### src/rtl/mips_pkg.sv
// Shared constants for the MIPS program loader: HALT word, byte width, loader state encoding.
package mips_pkg;

  localparam int          BYTE_W     = 8;
  localparam logic [31:0] HALT_INSTR = 32'hFFFF_FFFF;

  typedef enum logic [2:0] {
    ST_IDLE  = 3'd0,
    ST_RECV  = 3'd1,
    ST_WRITE = 3'd2,
    ST_DONE  = 3'd3,
    ST_ERROR = 3'd4
  } loader_state_t;

endpackage

### src/rtl/instruction_loader.sv
// Assembles big-endian UART bytes into words and strobes each into instruction memory one cycle after its 4th byte.
// No backpressure: a byte landing on the write cycle starts the next word. LOADER_TIMEOUT_EN adds a RECV idle timeout.
module instruction_loader
  import mips_pkg::*;
#(
  parameter int SIZE_ADDR_PC   = 32,
  parameter int TOTAL_SIZE     = 256,
  parameter int TIMEOUT_CYCLES = 100000
) (
  input  logic                    i_clk,
  input  logic                    i_reset,
  input  logic                    i_start_load,
  input  logic [BYTE_W-1:0]       i_rx_data,
  input  logic                    i_rx_done,
  output logic [SIZE_ADDR_PC-1:0] o_instruction_address,
  output logic [SIZE_ADDR_PC-1:0] o_instruction,
  output logic                    o_flag_write_intruc,
  output logic                    o_busy,
  output logic                    o_load_done,
  output logic                    o_error
);

  localparam int BYTES_PER_WORD = SIZE_ADDR_PC / BYTE_W;
  localparam int CNT_W          = $clog2(BYTES_PER_WORD);

  localparam logic [CNT_W-1:0]        LAST_BYTE = CNT_W'(BYTES_PER_WORD - 1);
  localparam logic [SIZE_ADDR_PC-1:0] ADDR_STEP = SIZE_ADDR_PC'(BYTES_PER_WORD);
  localparam logic [SIZE_ADDR_PC-1:0] LAST_ADDR = SIZE_ADDR_PC'(TOTAL_SIZE - BYTES_PER_WORD);
  localparam logic [SIZE_ADDR_PC-1:0] HALT_WORD = SIZE_ADDR_PC'(HALT_INSTR);

  loader_state_t           state_q, state_d;
  logic [SIZE_ADDR_PC-1:0] addr_q, addr_d;
  logic [SIZE_ADDR_PC-1:0] instr_q, instr_d;
  logic [CNT_W-1:0]        cnt_q, cnt_d;
  logic [SIZE_ADDR_PC-1:0] instr_shift;
  logic                    timeout;

  assign instr_shift = {instr_q[SIZE_ADDR_PC-BYTE_W-1:0], i_rx_data};

`ifdef LOADER_TIMEOUT_EN
  localparam int TMO_W = $clog2(TIMEOUT_CYCLES + 1);

  logic [TMO_W-1:0] idle_q;

  // Counts consecutive silent RECV cycles; any other state or an accepted byte restarts it.
  always_ff @(posedge i_clk) begin
    if (i_reset || (state_q != ST_RECV) || i_rx_done) begin
      idle_q <= '0;
    end else begin
      idle_q <= idle_q + TMO_W'(1);
    end
  end

  assign timeout = (state_q == ST_RECV) && !i_rx_done &&
                   (idle_q == TMO_W'(TIMEOUT_CYCLES - 1));
`else
  logic unused_timeout;
  assign unused_timeout = |TIMEOUT_CYCLES;
  assign timeout        = 1'b0;
`endif

  always_ff @(posedge i_clk) begin
    if (i_reset) begin
      state_q <= ST_IDLE;
      addr_q  <= '0;
      instr_q <= '0;
      cnt_q   <= '0;
    end else begin
      state_q <= state_d;
      addr_q  <= addr_d;
      instr_q <= instr_d;
      cnt_q   <= cnt_d;
    end
  end

  always_comb begin
    state_d = state_q;
    addr_d  = addr_q;
    instr_d = instr_q;
    cnt_d   = cnt_q;
    unique case (state_q)
      ST_IDLE, ST_DONE, ST_ERROR: begin
        if (i_start_load) begin
          state_d = ST_RECV;
          addr_d  = '0;
          instr_d = '0;
          cnt_d   = '0;
        end
      end
      ST_RECV: begin
        if (i_rx_done) begin
          instr_d = instr_shift;
          cnt_d   = cnt_q + CNT_W'(1);
          if (cnt_q == LAST_BYTE) begin
            state_d = ST_WRITE;
          end
        end else if (timeout) begin
          state_d = ST_ERROR;
        end
      end
      ST_WRITE: begin
        // A byte arriving now is kept only if the load continues.
        if (instr_q == HALT_WORD) begin
          state_d = ST_DONE;
        end else if (addr_q == LAST_ADDR) begin
          state_d = ST_ERROR;
        end else begin
          state_d = ST_RECV;
          addr_d  = addr_q + ADDR_STEP;
          cnt_d   = '0;
          if (i_rx_done) begin
            instr_d = instr_shift;
            cnt_d   = CNT_W'(1);
          end
        end
      end
      default: state_d = ST_IDLE;
    endcase
  end

  assign o_instruction_address = addr_q;
  assign o_instruction         = instr_q;
  assign o_flag_write_intruc   = (state_q == ST_WRITE);
  assign o_busy                = (state_q == ST_RECV) || (state_q == ST_WRITE);
  assign o_load_done           = (state_q == ST_DONE);
  assign o_error               = (state_q == ST_ERROR);

endmodule

### config.mk
export PLATFORM = ihp-sg13g2
export DESIGN_NAME = instruction_loader
export DESIGN_NICKNAME = d
export VERILOG_FILES = /design/src/rtl/mips_pkg.sv /design/src/rtl/instruction_loader.sv
export SDC_FILE = /design/constraint.sdc
export NUM_CORES = 1
export LEC_CHECK = 0
export ABC_AREA = 1
export BUFFER_PORTS_ARGS = -buffer_cell sg13g2_buf_2
export CAP_MARGIN = 0
export CORE_ASPECT_RATIO = 0.7
export CORE_UTILIZATION = 55
export CTS_BUF_LIST = sg13g2_buf_8
export DETAILED_ROUTE_END_ITERATION = 8
export GPL_ROUTABILITY_DRIVEN = 0
export GPL_TIMING_DRIVEN = 0
export PLACE_DENSITY = 0.82
export SLEW_MARGIN = 20
export SYNTH_ARGS = -nofsm -noshare
export SYNTH_HDL_FRONTEND = slang
export SYNTH_SLANG_ARGS = --single-unit
### constraint.sdc
create_clock -name i_clk -period 2.4 [get_ports i_clk]
set_input_delay 0.72 -clock i_clk [delete_from_list [all_inputs] [get_ports i_clk]]
set_output_delay 0.72 -clock i_clk [all_outputs]
set_load 0.005 [all_outputs]
=== Yosys cells after proc, flatten, opt, wreduce, memory -nomap -nowiden ===
Cells that the tools add are included.

* Bits of input ports: 12
* Output and inout bits: 68
* Logic and storage cells: 47
* Bits in registers: 69

* Eq/ne operators: 12
* Multiplexer cells: 20
* Reductions and logical operators: 9
* Add/subtract/negate cells: 2

{| class="wikitable"
|+ Operator list
! cell !! count
|-
| two-way mux 32 bit || 6
|-
| one-hot mux 32 bit (3 select lines) || 1
|-
| one-hot mux 32 bit (2 select lines) || 1
|-
| adder 32 x 3 -> 32 bit, second input constant || 1
|-
| == test 32 bit, second input constant || 1
|-
| == test 32 x 8 -> 1 bit, second input constant || 1
|-
| two-way mux 3 bit || 5
|-
| != test 2 bit, second input constant || 5
|-
| one-hot mux 3 bit (3 select lines) || 1
|-
| two-way mux 2 bit || 4
|-
| AND reduction 4 bit || 2
|-
| == test 3 x 2 -> 1 bit, second input constant || 2
|-
| one-hot mux 2 bit (3 select lines) || 1
|-
| AND reduction 5 bit || 1
|-
| == test 3 x 1 -> 1 bit, second input constant || 1
|-
| == test 3 bit, second input constant || 1
|-
| logical NOT 3 bit || 1
|-
| AND reduction 3 bit || 1
|-
| nonzero test 3 bit || 1
|-
| OR reduction 3 bit || 1
|-
| adder 2 x 1 -> 2 bit, second input constant || 1
|-
| == test 2 bit, second input constant || 1
|-
| nonzero test 2 bit || 1
|-
| logical OR 1 bit || 1
|-
| two-way mux 1 bit || 1
|}

=== Depth between registers and ports, before layout ===
Gate-level depths: netlist of run 1.

* Word-level depth: 4
* Gate-level depth with buffers: 16

=== Least setup slack after synthesis of run 1 ===
OpenSTA, ideal clock, no wires.

* Path type: register to register
* Start point: reg addr_q[2] (netlist: o_instruction_address[2])
* End point: reg addr_q[28] (netlist: o_instruction_address[28])
* Path slack: 0.636 ns
* Data arrival time: 1.643 ns
* Cell stages (with the launch flop): 15
* Period minus slack after synthesis: 1.764 ns
* Cells stage by stage: dfrbpq_1 > nand2_2 > nor2b_2 > nand3_1 > nor3_2 > nand4_1 > nor3_2 > nand4_1 > nor3_2 > nand4_1 > nor3_2 > nand4_1 > nand2_1 > nand2_1 > nor2b_1

* Word-level cells in the longest chain between the ends: 4

{| class="wikitable"
|+ Ends and longest elaborated chain
! element !! line !! text
|-
| from (decl) || instruction_loader.sv:32 || <nowiki>logic [SIZE_ADDR_PC-1:0] addr_q, addr_d;</nowiki>
|-
| from (signal assigned) || instruction_loader.sv:70 || <nowiki>addr_q <= addr_d;</nowiki>
|-
| adder 32 x 3 -> 32 bit || instruction_loader.sv:109 || <nowiki>addr_d = addr_q + ADDR_STEP;</nowiki>
|-
| two-way mux 32 bit || instruction_loader.sv:105 || <nowiki>end else if (addr_q == LAST_ADDR) begin</nowiki>
|-
| two-way mux 32 bit || instruction_loader.sv:103 || <nowiki>if (instr_q == HALT_WORD) begin</nowiki>
|-
| one-hot mux 32 bit (2 select lines) || instruction_loader.sv:81 || <nowiki>unique case (state_q)</nowiki>
|}

Several ways; a longest one is shown, not always the timed one. The select of a mux whose other input is x is not followed.
A chain may end at the register's enable or synchronous reset.

=== Worst setup path in the final report of run 1 ===
* Start point: reg addr_q[2] (netlist: o_instruction_address[2])
* End point: reg addr_q[21] (netlist: o_instruction_address[21])

The elaborated chain is that of the path after synthesis.

==> results of run 1 <==
==> area by class of cell <==
cell class	instances	area, um^2	share of cell area
sequential	67	3280	0.413
multi-input combinational	269	2460	0.309
timing repair buffer	94	824	0.104
tie	69	501	0.0630
clock buffer	17	401	0.0505
inverter	47	256	0.0322
buffer	21	156	0.0196
clock inverter	13	70.8	0.00890
==> stage by stage <==
step / instances / hold slack, ns / worst slack (ns)
after global routing: 597 / 0.314 / -0.00930
after CTS: 597 / 0.289 / 0.0941
after global placement: 549 / 0.277 / 0.257
final: 597 / 0.286 / 0.193
after detailed placement: 567 / 0.281 / -0.00179
after floorplan: 473 / 0.262 / 0.636
==> synth_stat cells, types with 2 or more instances <==
cell / n / share of area
buf_1: 19 / 0.022
dfrbpq_1: 67 / 0.53
and2_1: 6 / 0.0088
nor3_1: 50 / 0.074
nand2b_1: 2 / 0.0029
o21ai_1: 9 / 0.013
nor2_1: 63 / 0.074
nand4_1: 13 / 0.023
nand2_1: 31 / 0.037
buf_2: 2 / 0.0029
nand2_2: 2 / 0.0035
nand3_1: 6 / 0.0088
nor4_1: 13 / 0.023
a221oi_1: 11 / 0.026
nor2b_1: 7 / 0.010
a21oi_1: 46 / 0.068
nor3_2: 4 / 0.011
inv_1: 47 / 0.042
==> worst paths after layout <==
path,to,startpoint,cells after the start,slack (ns)
worst max-delay path,o_instruction_address[21],o_instruction_address[2],16,0.19
worst min-delay path,cnt_q[1],cnt_q[1],2,0.29
worst max register to register,o_instruction_address[21],o_instruction_address[2],16,0.19
worst min register to register,cnt_q[1],cnt_q[1],2,0.29
==> where the power goes <==
group,internal (mW),switching (mW),total (mW)
Sequential,1.85,0.156,2.01
Clock,0.531,0.322,0.853
Combinational,0.395,0.700,1.09
==> logic make-up after synthesis <==
logic type             count (synthesis)
AOI/OAI and AO/OA                     69
buffers and inverters                 68
DFF                                   67
other                                  2
and+or+nand+nor                      200
==> worst max-delay path, delay by kind of cell, from the launching register on <==
kind / cells / cell delay [ns]
AOI/OAI and AO/OA: 1 / 0.18
buffers and inverters: 6 / 0.67
DFF: 1 / 0.22
and+or+nand+nor: 9 / 0.99
==> per-layer routing <==
layer / part of all wire / up-vias / wire length (um) / track usage
Metal5: 0.0025 / - / 33 / 0
Metal4: 0.036 / 2 / 484 / 0.000679
Metal3: 0.47 / 105 / 6330 / 0.160
Metal2: 0.49 / 1517 / 6540 / 0.216
Metal1: - / 1736 / - / -
==> sequential cells by signal, summed over array words and instances (netlist names) <==
signal / cells
cnt_q: 2
o_instruction_address: 30
o_instruction: 32
state_q: 3
==> flow_metrics.py, run 1 <==
metrics = {
    "grt": {
        "grt_pass1_vias": 3557,
        "grt_max_degree": 17,
        "antenna_found_initial": 0,
        "grt_first_pass_wirelength_um": 21500,
        "grtUsageTotal": 0.0925,
        "overflow": 0,
    },
    "pwr": {
        "irDropWorstVdd_mv": 9.02,
        "p_total_mw": 3.96,
        "power.density_mw_per_mm2": 498,
        "p_leak_nw": 225,
    },
    "drt": {
        "ant_nets": 0,
        "first_pass_iters": 6,
        "initialDrtViolationCount": 238,
        "drc": 0,
        "viasPerCell": 5.63,
        "vias": 3360,
        "drt_wl_total_um": 13400,
        "wl_per_cell_um": 22.4,
    },
    "sta": {
        "fin_skew_ns": 0.00362,
        "drv_fanout": 1,
        "max_freq_ghz": 0.453,
        "period_share": 0.919,
        "relSlewSlack": 0.889,
        "period_minus_slack_ns": 2.21,
        "slew_violations": 0,
        "fin_tns_setup_ns": 0,
        "worstMarginPinSlew_ns": 0.277,
        "hold_viol": 0,
        "setup_viol": 0,
    },
    "layout": {
        "num-nets-final": 598,
        "drive_above_1_share": 0.181,
        "final_cell_mix": "80 x buf_2, 67 x dfrbpq_1, 67 x tiehi",
        "final_common_cell": "buf_2",
        "area_growth_pct": 29.2,
        "final_core_util": 0.727,
        "fillers": 537,
        "final_area_mm2": 0.00795,
        "antenna_cells": 0,
    },
    "floorplan": {
        "core_area_mm2": 0.0109,
        "fp.dieW_um": 161,
        "rows": 23,
        "nWellTaps": 0,
        "dieHeight_um": 123,
        "initial_core_util": 0.563,
        "dieArea_mm2": 0.0199,
        "ioPinCount": 80,
    },
    "setup_path": {
        "critPathSlowestCell": "dfrbpq_1",
        "worstPathMaxFanout": 8,
        "cp.arrival_ns": 2.28,
        "start_kind": "flop",
        "worstPathRequired_ns": 2.47,
        "crit_type": "flop to flop",
        "crit_path_cell_trace": "nand2_2 > nor2b_2 > nand3_1 > nor2_1 > inv_1 > nor4_2 > and2_1 > nor2_1 > and2_1 > nand2_2 > inv_1 > buf_1 > buf_1 > buf_2 > buf_2 > a221oi_1",
        "slowest_delay_ns": 0.22,
        "crit_path_end_kind": "flop",
    },
    "placement": {
        "numPortBuffers": 76,
        "place_hpwl_um": 10900,
        "placed_area_mm2": 0.00746,
    },
    "outcome": {
        "status": "finished with violations",
        "violations": "max-fanout violations",
    },
    "clock_network": {
        "cts_tree": "built",
        "clock_sinks": 67,
        "root_buffer": "buf_8",
        "cts_setup_buffers": 0,
        "path_clk_slew_ns": 0.03,
        "clock_latency_ns": 0.22,
        "ctsResizeCount": 1,
        "holdBufCountCts": 0,
        "htreeDepth": 4,
        "clock_path_buffers": 2,
        "cts_buffers": 17,
    },
    "synthesis": {
        "synth-simple-area-share": 0.284,
        "ys_warn_count": 1,
        "syn_inst": 406,
        "synthesis.area_mm2": 0.00615,
        "ys.flop_type": "dfrbpq_1",
        "synth_area_per_cell_um2": 15.1,
        "synth-compound-area-share": 0.113,
        "ys_types": 26,
        "synth_comb_area_leader": "simple AND/OR/NAND/NOR gates",
        "synthMuxAreaShare": 0,
        "seq_area_frac_synth": 0.534,
        "synthXorXnorAreaFrac": 0,
        "ys_ff_latch": 67,
    },
    "worst_hold_path": {
        "hp-class": "flop to flop",
    },
    "run": {
        "drv_cap": 0,
    },
}
(Power assumes the default switching activity.)
==> inputs of run 2 (changes only) <==
--- a/config.mk
+++ b/config.mk
@@ -8,13 +8,16 @@
 export ABC_AREA = 1
 export BUFFER_PORTS_ARGS = -buffer_cell sg13g2_buf_2
 export CAP_MARGIN = 0
+export CELL_PAD_IN_SITES_DETAIL_PLACEMENT = 1
+export CELL_PAD_IN_SITES_GLOBAL_PLACEMENT = 1
 export CORE_ASPECT_RATIO = 0.7
-export CORE_UTILIZATION = 55
+export CORE_UTILIZATION = 44
 export CTS_BUF_LIST = sg13g2_buf_8
+export CTS_CLUSTER_SIZE = 4
 export DETAILED_ROUTE_END_ITERATION = 8
 export GPL_ROUTABILITY_DRIVEN = 0
 export GPL_TIMING_DRIVEN = 0
-export PLACE_DENSITY = 0.82
+export PLACE_DENSITY_LB_ADDON = 0.1
 export SLEW_MARGIN = 20
 export SYNTH_ARGS = -nofsm -noshare
 export SYNTH_HDL_FRONTEND = slang
==> run 2 against run 1 <==
Against the previous run: the flow still finishes with violations (max-fanout violations); count of clock-buffer cells in the layout unchanged; worst hold slack gained 0.0061 ns; sequential share of layout area shrank 0.28 points; clock power is 2% higher; total power is 1.8% higher; highest routed layer unchanged.
==> flow_metrics.py, run 2 (same netlist as run 1, synthesis figures left out) <==
metrics = {
    "setup_path": {
        "cpMostUsedCell": "buf_2",
        "cp.arrival_ns": 2.27,
        "r2r_setup_slack_ns": 0.21,
        "r2r_cells": 16,
        "slowest_delay_ns": 0.23,
        "crit_path_cell_trace": "nand2_2 > nor2b_2 > nand3_1 > nor2_2 > inv_1 > nor4_2 > and2_1 > nor2_1 > and2_1 > nand2_2 > inv_1 > buf_1 > buf_2 > buf_2 > buf_2 > a221oi_1",
        "worstPathRequired_ns": 2.48,
        "rr_endpoint": "o_instruction_address[25]",
        "worstPathMaxFanout": 8,
        "crit_family": "simple AND/OR/NAND/NOR gates",
        "crit_type": "flop to flop",
        "start_kind": "flop",
        "path_buf_inv": 6,
        "reg2reg_from": "o_instruction_address[2]",
        "crit_path_end_kind": "flop",
        "critPathSlowestCell": "dfrbpq_1",
    },
    "sta": {
        "worstMarginPinSlew_ns": 0.267,
        "setup_viol": 0,
        "fin_tns_setup_ns": 0,
        "fin_skew_ns": 0.00536,
        "drv_fanout": 1,
        "period_share": 0.912,
        "rsz0062_at_grt": "true",
        "slew_violations": 0,
        "relSlewSlack": 0.894,
        "hold_viol": 0,
        "whs_ns": 0.292,
        "period_minus_slack_ns": 2.19,
        "max_freq_ghz": 0.457,
    },
    "worst_hold_path": {
        "worstHoldStart": "cnt_q[1]",
        "hp-class": "flop to flop",
        "holdPathStages": 2,
        "hold_end": "cnt_q[1]",
    },
    "drt": {
        "drt_wl_total_um": 15700,
        "ant_nets": 0,
        "drc": 0,
        "viasPerCell": 5.55,
        "first_pass_iters": 4,
        "vias": 3343,
        "initialDrtViolationCount": 143,
        "wl_per_cell_um": 26.1,
    },
    "grt": {
        "antenna_found_initial": 0,
        "overflow": 0,
        "grt_pass1_vias": 3629,
        "grt_first_pass_wirelength_um": 24600,
        "grt_max_degree": 17,
        "grtUsageTotal": 0.0924,
    },
    "layout": {
        "final_area_mm2": 0.00800,
        "final_common_cell": "buf_2",
        "drive_above_1_share": 0.186,
        "num-nets-final": 603,
        "final_cell_count_no_fill": 602,
        "largest_reg_flops": 32,
        "antenna_cells": 0,
        "area_growth_pct": 30.1,
        "final_cell_mix": "82 x buf_2, 67 x dfrbpq_1, 67 x tiehi",
        "fillers": 944,
    },
    "floorplan": {
        "ioPinCount": 80,
        "fp.dieW_um": 176,
        "core_area_mm2": 0.0133,
        "dieHeight_um": 134,
        "dieArea_mm2": 0.0236,
        "rows": 25,
        "nWellTaps": 0,
        "initial_core_util": 0.463,
    },
    "placement": {
        "placed_area_mm2": 0.00746,
        "place_hpwl_um": 12300,
        "numPortBuffers": 76,
        "placed_cells": 567,
    },
    "outcome": {
        "status": "finished with violations",
        "violations": "max-fanout violations",
    },
    "run": {
        "drv_cap": 0,
    },
    "clock_network": {
        "path_clk_slew_ns": 0.03,
        "root_buffer": "buf_8",
        "clock_sinks": 67,
        "htreeDepth": 4,
        "cts_tree": "built",
        "cts_buffers": 17,
        "clock_path_buffers": 2,
        "clock_latency_ns": 0.23,
    },
    "pwr": {
        "power.density_mw_per_mm2": 503,
        "irDropWorstVdd_mv": 5.94,
        "p_leak_nw": 302,
        "p_total_mw": 4.03,
    },
}
[run 2: changes by cell type in the layout (fill, tap and decap cells not counted)]
cell    previous run  this run
nor4_1            12        11
buf_2             80        82
nor2_1            63        62
nor4_2             2         3
buf_1             35        38
nor2_2             0         1
[run 2: cell type report]
class | instances | area [um^2] | area share
clock inverters | 13 | 70.8 | 0.00884
tie cells | 69 | 501 | 0.0626
clock buffers | 17 | 401 | 0.0501
repair buffers | 99 | 864 | 0.108
multi-input cells | 269 | 2470 | 0.309
inverters | 47 | 256 | 0.0320
plain buffers | 21 | 156 | 0.0195
flip-flops and latches | 67 | 3280 | 0.410
[run 2: worst max-delay path by stage]
stage                               from                         to  slack, ns  cells after the start
5_1_grt         o_instruction_address[2]  o_instruction_address[25]      -0.03                     16
2_1_floorplan   o_instruction_address[2]  o_instruction_address[28]       0.64                     14
6_report        o_instruction_address[2]  o_instruction_address[25]       0.21                     16
3_5_place_dp   o_instruction_address[26]  o_instruction_address[25]      -0.17                     13
3_3_place_gp    o_instruction_address[2]  o_instruction_address[25]       0.17                     14
4_1_cts         o_instruction_address[2]  o_instruction_address[25]       0.03                     16
[run 2: metal layers]
layer | part of all wire | routed length (um) | track usage
Metal2 | 0.51 | 7940 | 0.221
Metal3 | 0.48 | 7530 | 0.156
Metal5 | 0.00019 | 3 | 0
Metal4 | 0.014 | 215 | 0
[run 2: timing repair]
item                       4_1_cts  5_1_grt
hold buffers                     0        0
gates resized for setup          3        4
pin swaps                        1        2
gates cloned                     0        0
setup buffers                    0        5
setup endpoints to repair       13       40
[run 2: worst register-to-register path: stages, from the launching register on]
cell and delay [ns]:
dfrbpq_1 0.23, nand2_2 0.08, nor2b_2 0.09, nand3_1 0.12
nor2_2 0.10, inv_1 0.06, nor4_2 0.20, and2_1 0.15
nor2_1 0.04, and2_1 0.12, nand2_2 0.12, inv_1 0.06
buf_1 0.12, buf_2 0.14, buf_2 0.11, buf_2 0.13
a221oi_1 0.17
[run 2: through the flow]
step,util,setup WS [ns]
4_1_cts,0.598,0.0339
2_1_floorplan,-,0.636
3_5_place_dp,0.561,-0.172
6_report,0.602,0.210
3_3_place_gp,0.551,0.168
5_1_grt,0.602,-0.0333
[run 2: power by group]
part	internal [mW]	total, mW	switching [mW]
clock	0.531	0.870	0.339
sequential	1.85	2.02	0.162
combinational	0.398	1.14	0.744
==> inputs of run 3 (changes only) <==
--- a/config.mk
+++ b/config.mk
@@ -11,13 +11,14 @@
 export CELL_PAD_IN_SITES_DETAIL_PLACEMENT = 1
 export CELL_PAD_IN_SITES_GLOBAL_PLACEMENT = 1
 export CORE_ASPECT_RATIO = 0.7
-export CORE_UTILIZATION = 44
+export CORE_UTILIZATION = 31
 export CTS_BUF_LIST = sg13g2_buf_8
 export CTS_CLUSTER_SIZE = 4
 export DETAILED_ROUTE_END_ITERATION = 8
 export GPL_ROUTABILITY_DRIVEN = 0
 export GPL_TIMING_DRIVEN = 0
 export PLACE_DENSITY_LB_ADDON = 0.1
+export SETUP_SLACK_MARGIN = 0.5
 export SLEW_MARGIN = 20
 export SYNTH_ARGS = -nofsm -noshare
 export SYNTH_HDL_FRONTEND = slang
==> run 3 against run 2 <==
Against the previous run: the run ends with max-fanout violations, negative setup slack unresolved; sequential power about the same; register-to-register slack worse by 0.29 ns; clock skew down 0.0023 ns; critical path depth up 8; total power up 25%; highest routed layer is now Metal4.
==> flow_metrics.py, run 3 (same netlist as run 1, synthesis figures left out) <==
metrics = {
    "layout": {
        "num-nets-final": 706,
        "largest_reg_flops": 32,
        "final_cell_count_no_fill": 705,
        "area_growth_pct": 64.2,
        "final_area_mm2": 0.0101,
        "drive_above_1_share": 0.462,
        "antenna_cells": 0,
        "final_cell_mix": "132 x buf_2, 67 x tiehi, 65 x buf_1",
        "final_common_cell": "buf_2",
    },
    "clock_network": {
        "cts_buffers": 17,
        "holdBufCountCts": 0,
        "clock_sinks": 67,
        "path_clk_slew_ns": 0.03,
        "root_buffer": "buf_8",
        "htreeDepth": 4,
        "cts_tree": "built",
        "clock_path_buffers": 2,
        "clock_latency_ns": 0.23,
    },
    "floorplan": {
        "dieArea_mm2": 0.0311,
        "ioPinCount": 80,
        "rows": 30,
        "dieHeight_um": 153,
        "initial_core_util": 0.323,
        "fp.dieW_um": 203,
        "nWellTaps": 0,
        "core_area_mm2": 0.0191,
    },
    "grt": {
        "grt_max_degree": 17,
        "grt_first_pass_wirelength_um": 27700,
        "grt_use_metal3": 0.139,
        "grtUsageTotal": 0.0790,
        "busiest_layer": "Metal2",
        "metal4_usage": 0.00129,
        "grtUsagemetal2": 0.180,
        "overflow": 0,
        "antenna_found_initial": 0,
        "grt_pass1_vias": 3982,
    },
    "drt": {
        "wl_metal2_um": 9820,
        "viasPerCell": 5.31,
        "wl_per_cell_um": 27.1,
        "initialDrtViolationCount": 203,
        "dr_wl_metal4_um": 325,
        "drt_wl_total_um": 19100,
        "drc": 0,
        "metal3_length_um": 8970,
        "first_pass_iters": 4,
        "ant_nets": 0,
        "vias": 3745,
    },
    "sta": {
        "setup_viol": 1,
        "layout_setup_ws_ns": -0.0815,
        "period_minus_slack_ns": 2.48,
        "fin_skew_ns": 0.00302,
        "drv_fanout": 1,
        "relSlewSlack": 0.881,
        "hold_viol": 0,
        "slew_violations": 0,
        "period_share": 1.03,
        "worstMarginPinSlew_ns": 0.297,
        "rsz0062_at_grt": "true",
        "max_freq_ghz": 0.403,
    },
    "placement": {
        "numPortBuffers": 76,
        "place_hpwl_um": 12800,
        "placed_area_mm2": 0.00746,
        "placed_cells": 567,
    },
    "outcome": {
        "status": "finished with violations",
        "violations": "max-fanout violations, negative setup slack",
    },
    "setup_path": {
        "path_buf_inv": 19,
        "cp.arrival_ns": 2.58,
        "cpMostUsedCell": "buf_2",
        "worstPathMaxFanout": 5,
        "crit_path_cell_trace": "nor4_2 > nand4_1 > nor4_2 > buf_2 > buf_2 > buf_2 > buf_2 > buf_2 > buf_2 > buf_2 > buf_2 > buf_2 > buf_2 > buf_2 > buf_2 > buf_2 > buf_2 > buf_2 > buf_2 > buf_2 > buf_2 > buf_2 > a21o_1 > a221oi_1",
        "start_kind": "flop",
        "critPathSlowestCell": "nor4_2",
        "crit_path_end_kind": "flop",
        "worstPathRequired_ns": 2.50,
        "crit_family": "buffers and inverters",
        "crit_type": "flop to flop",
        "slowest_delay_ns": 0.25,
    },
    "pwr": {
        "irDropWorstVdd_mv": 7.92,
        "power.density_mw_per_mm2": 497,
        "p_leak_nw": 557,
        "p_total_mw": 5.02,
    },
    "run": {
        "drv_cap": 0,
    },
    "worst_hold_path": {
        "hp-class": "flop to flop",
    },
}
==> run 3: cell types whose count changed in the layout (fill, tap and decap cells not counted), moves of 18 or more <==
cell	previous run	this run
a21oi_1	46	20
a21oi_2	1	27
buf_1	38	65
buf_2	82	132
buf_8	17	35
nor2_1	62	33
nor2_2	1	30
nor3_1	50	10
nor3_2	4	44
==> run 3: per-layer routing <==
layer | vias up | share of wire
Metal3 | 61 | 0.47
Metal2 | 1725 | 0.51
Metal4 | 0 | 0.017
Metal5 | - | 0
Metal1 | 1959 | -
==> run 3: per-stage QoR <==
| stage | hold slack, ns | setup slack, ns | utilization | TNS, ns |
|---|---|---|---|---|
| global route | 0.323 | -0.289 | 0.530 | -0.412 |
| floorplan | 0.262 | 0.636 | - | 0 |
| finish | 0.294 | -0.0815 | 0.530 | -0.0815 |
| global placement | 0.282 | 0.0641 | 0.385 | 0 |
| detailed placement | 0.285 | -0.237 | 0.391 | -2.48 |
| CTS | 0.293 | 0.200 | 0.454 | 0 |
==> run 3: worst min-delay path, stage by stage, from the launching register on <==
cell	delay, ns
dfrbpq_1	0.18
a21oi_1	0.05
nor2_1	0.03
==> run 3: area by class of cell <==
class / instances / area (um^2)
fill: 1330 / 8950
sequential: 67 / 3310
multi-input combinational: 269 / 3090
timing repair buffer: 202 / 2100
tie: 69 / 501
clock buffer: 17 / 401
buffer: 21 / 330
inverter: 47 / 303
clock inverter: 13 / 70.8
==> run 3: final timing paths <==
kind / slack, ns / end / start / depth (start not counted)
setup / recovery: -0.08 / state_q[0] / o_instruction_address[29] / 24
setup reg to reg: -0.08 / state_q[0] / o_instruction_address[29] / 24
hold / removal: 0.29 / cnt_q[1] / cnt_q[1] / 2
hold reg to reg: 0.29 / cnt_q[1] / cnt_q[1] / 2
==> run 3: timing repair <==
item / CTS / global route
setup endpoints to repair: 63 / 56
setup buffers: 75 / 33
resized for setup: 48 / 222
pin swaps: 15 / 42
==> run 3: where the power goes <==
part,internal (mW),total (mW),switching (mW)
registers,1.86,2.04,0.181
clock network,0.531,0.886,0.354
logic,1.05,2.10,1.04
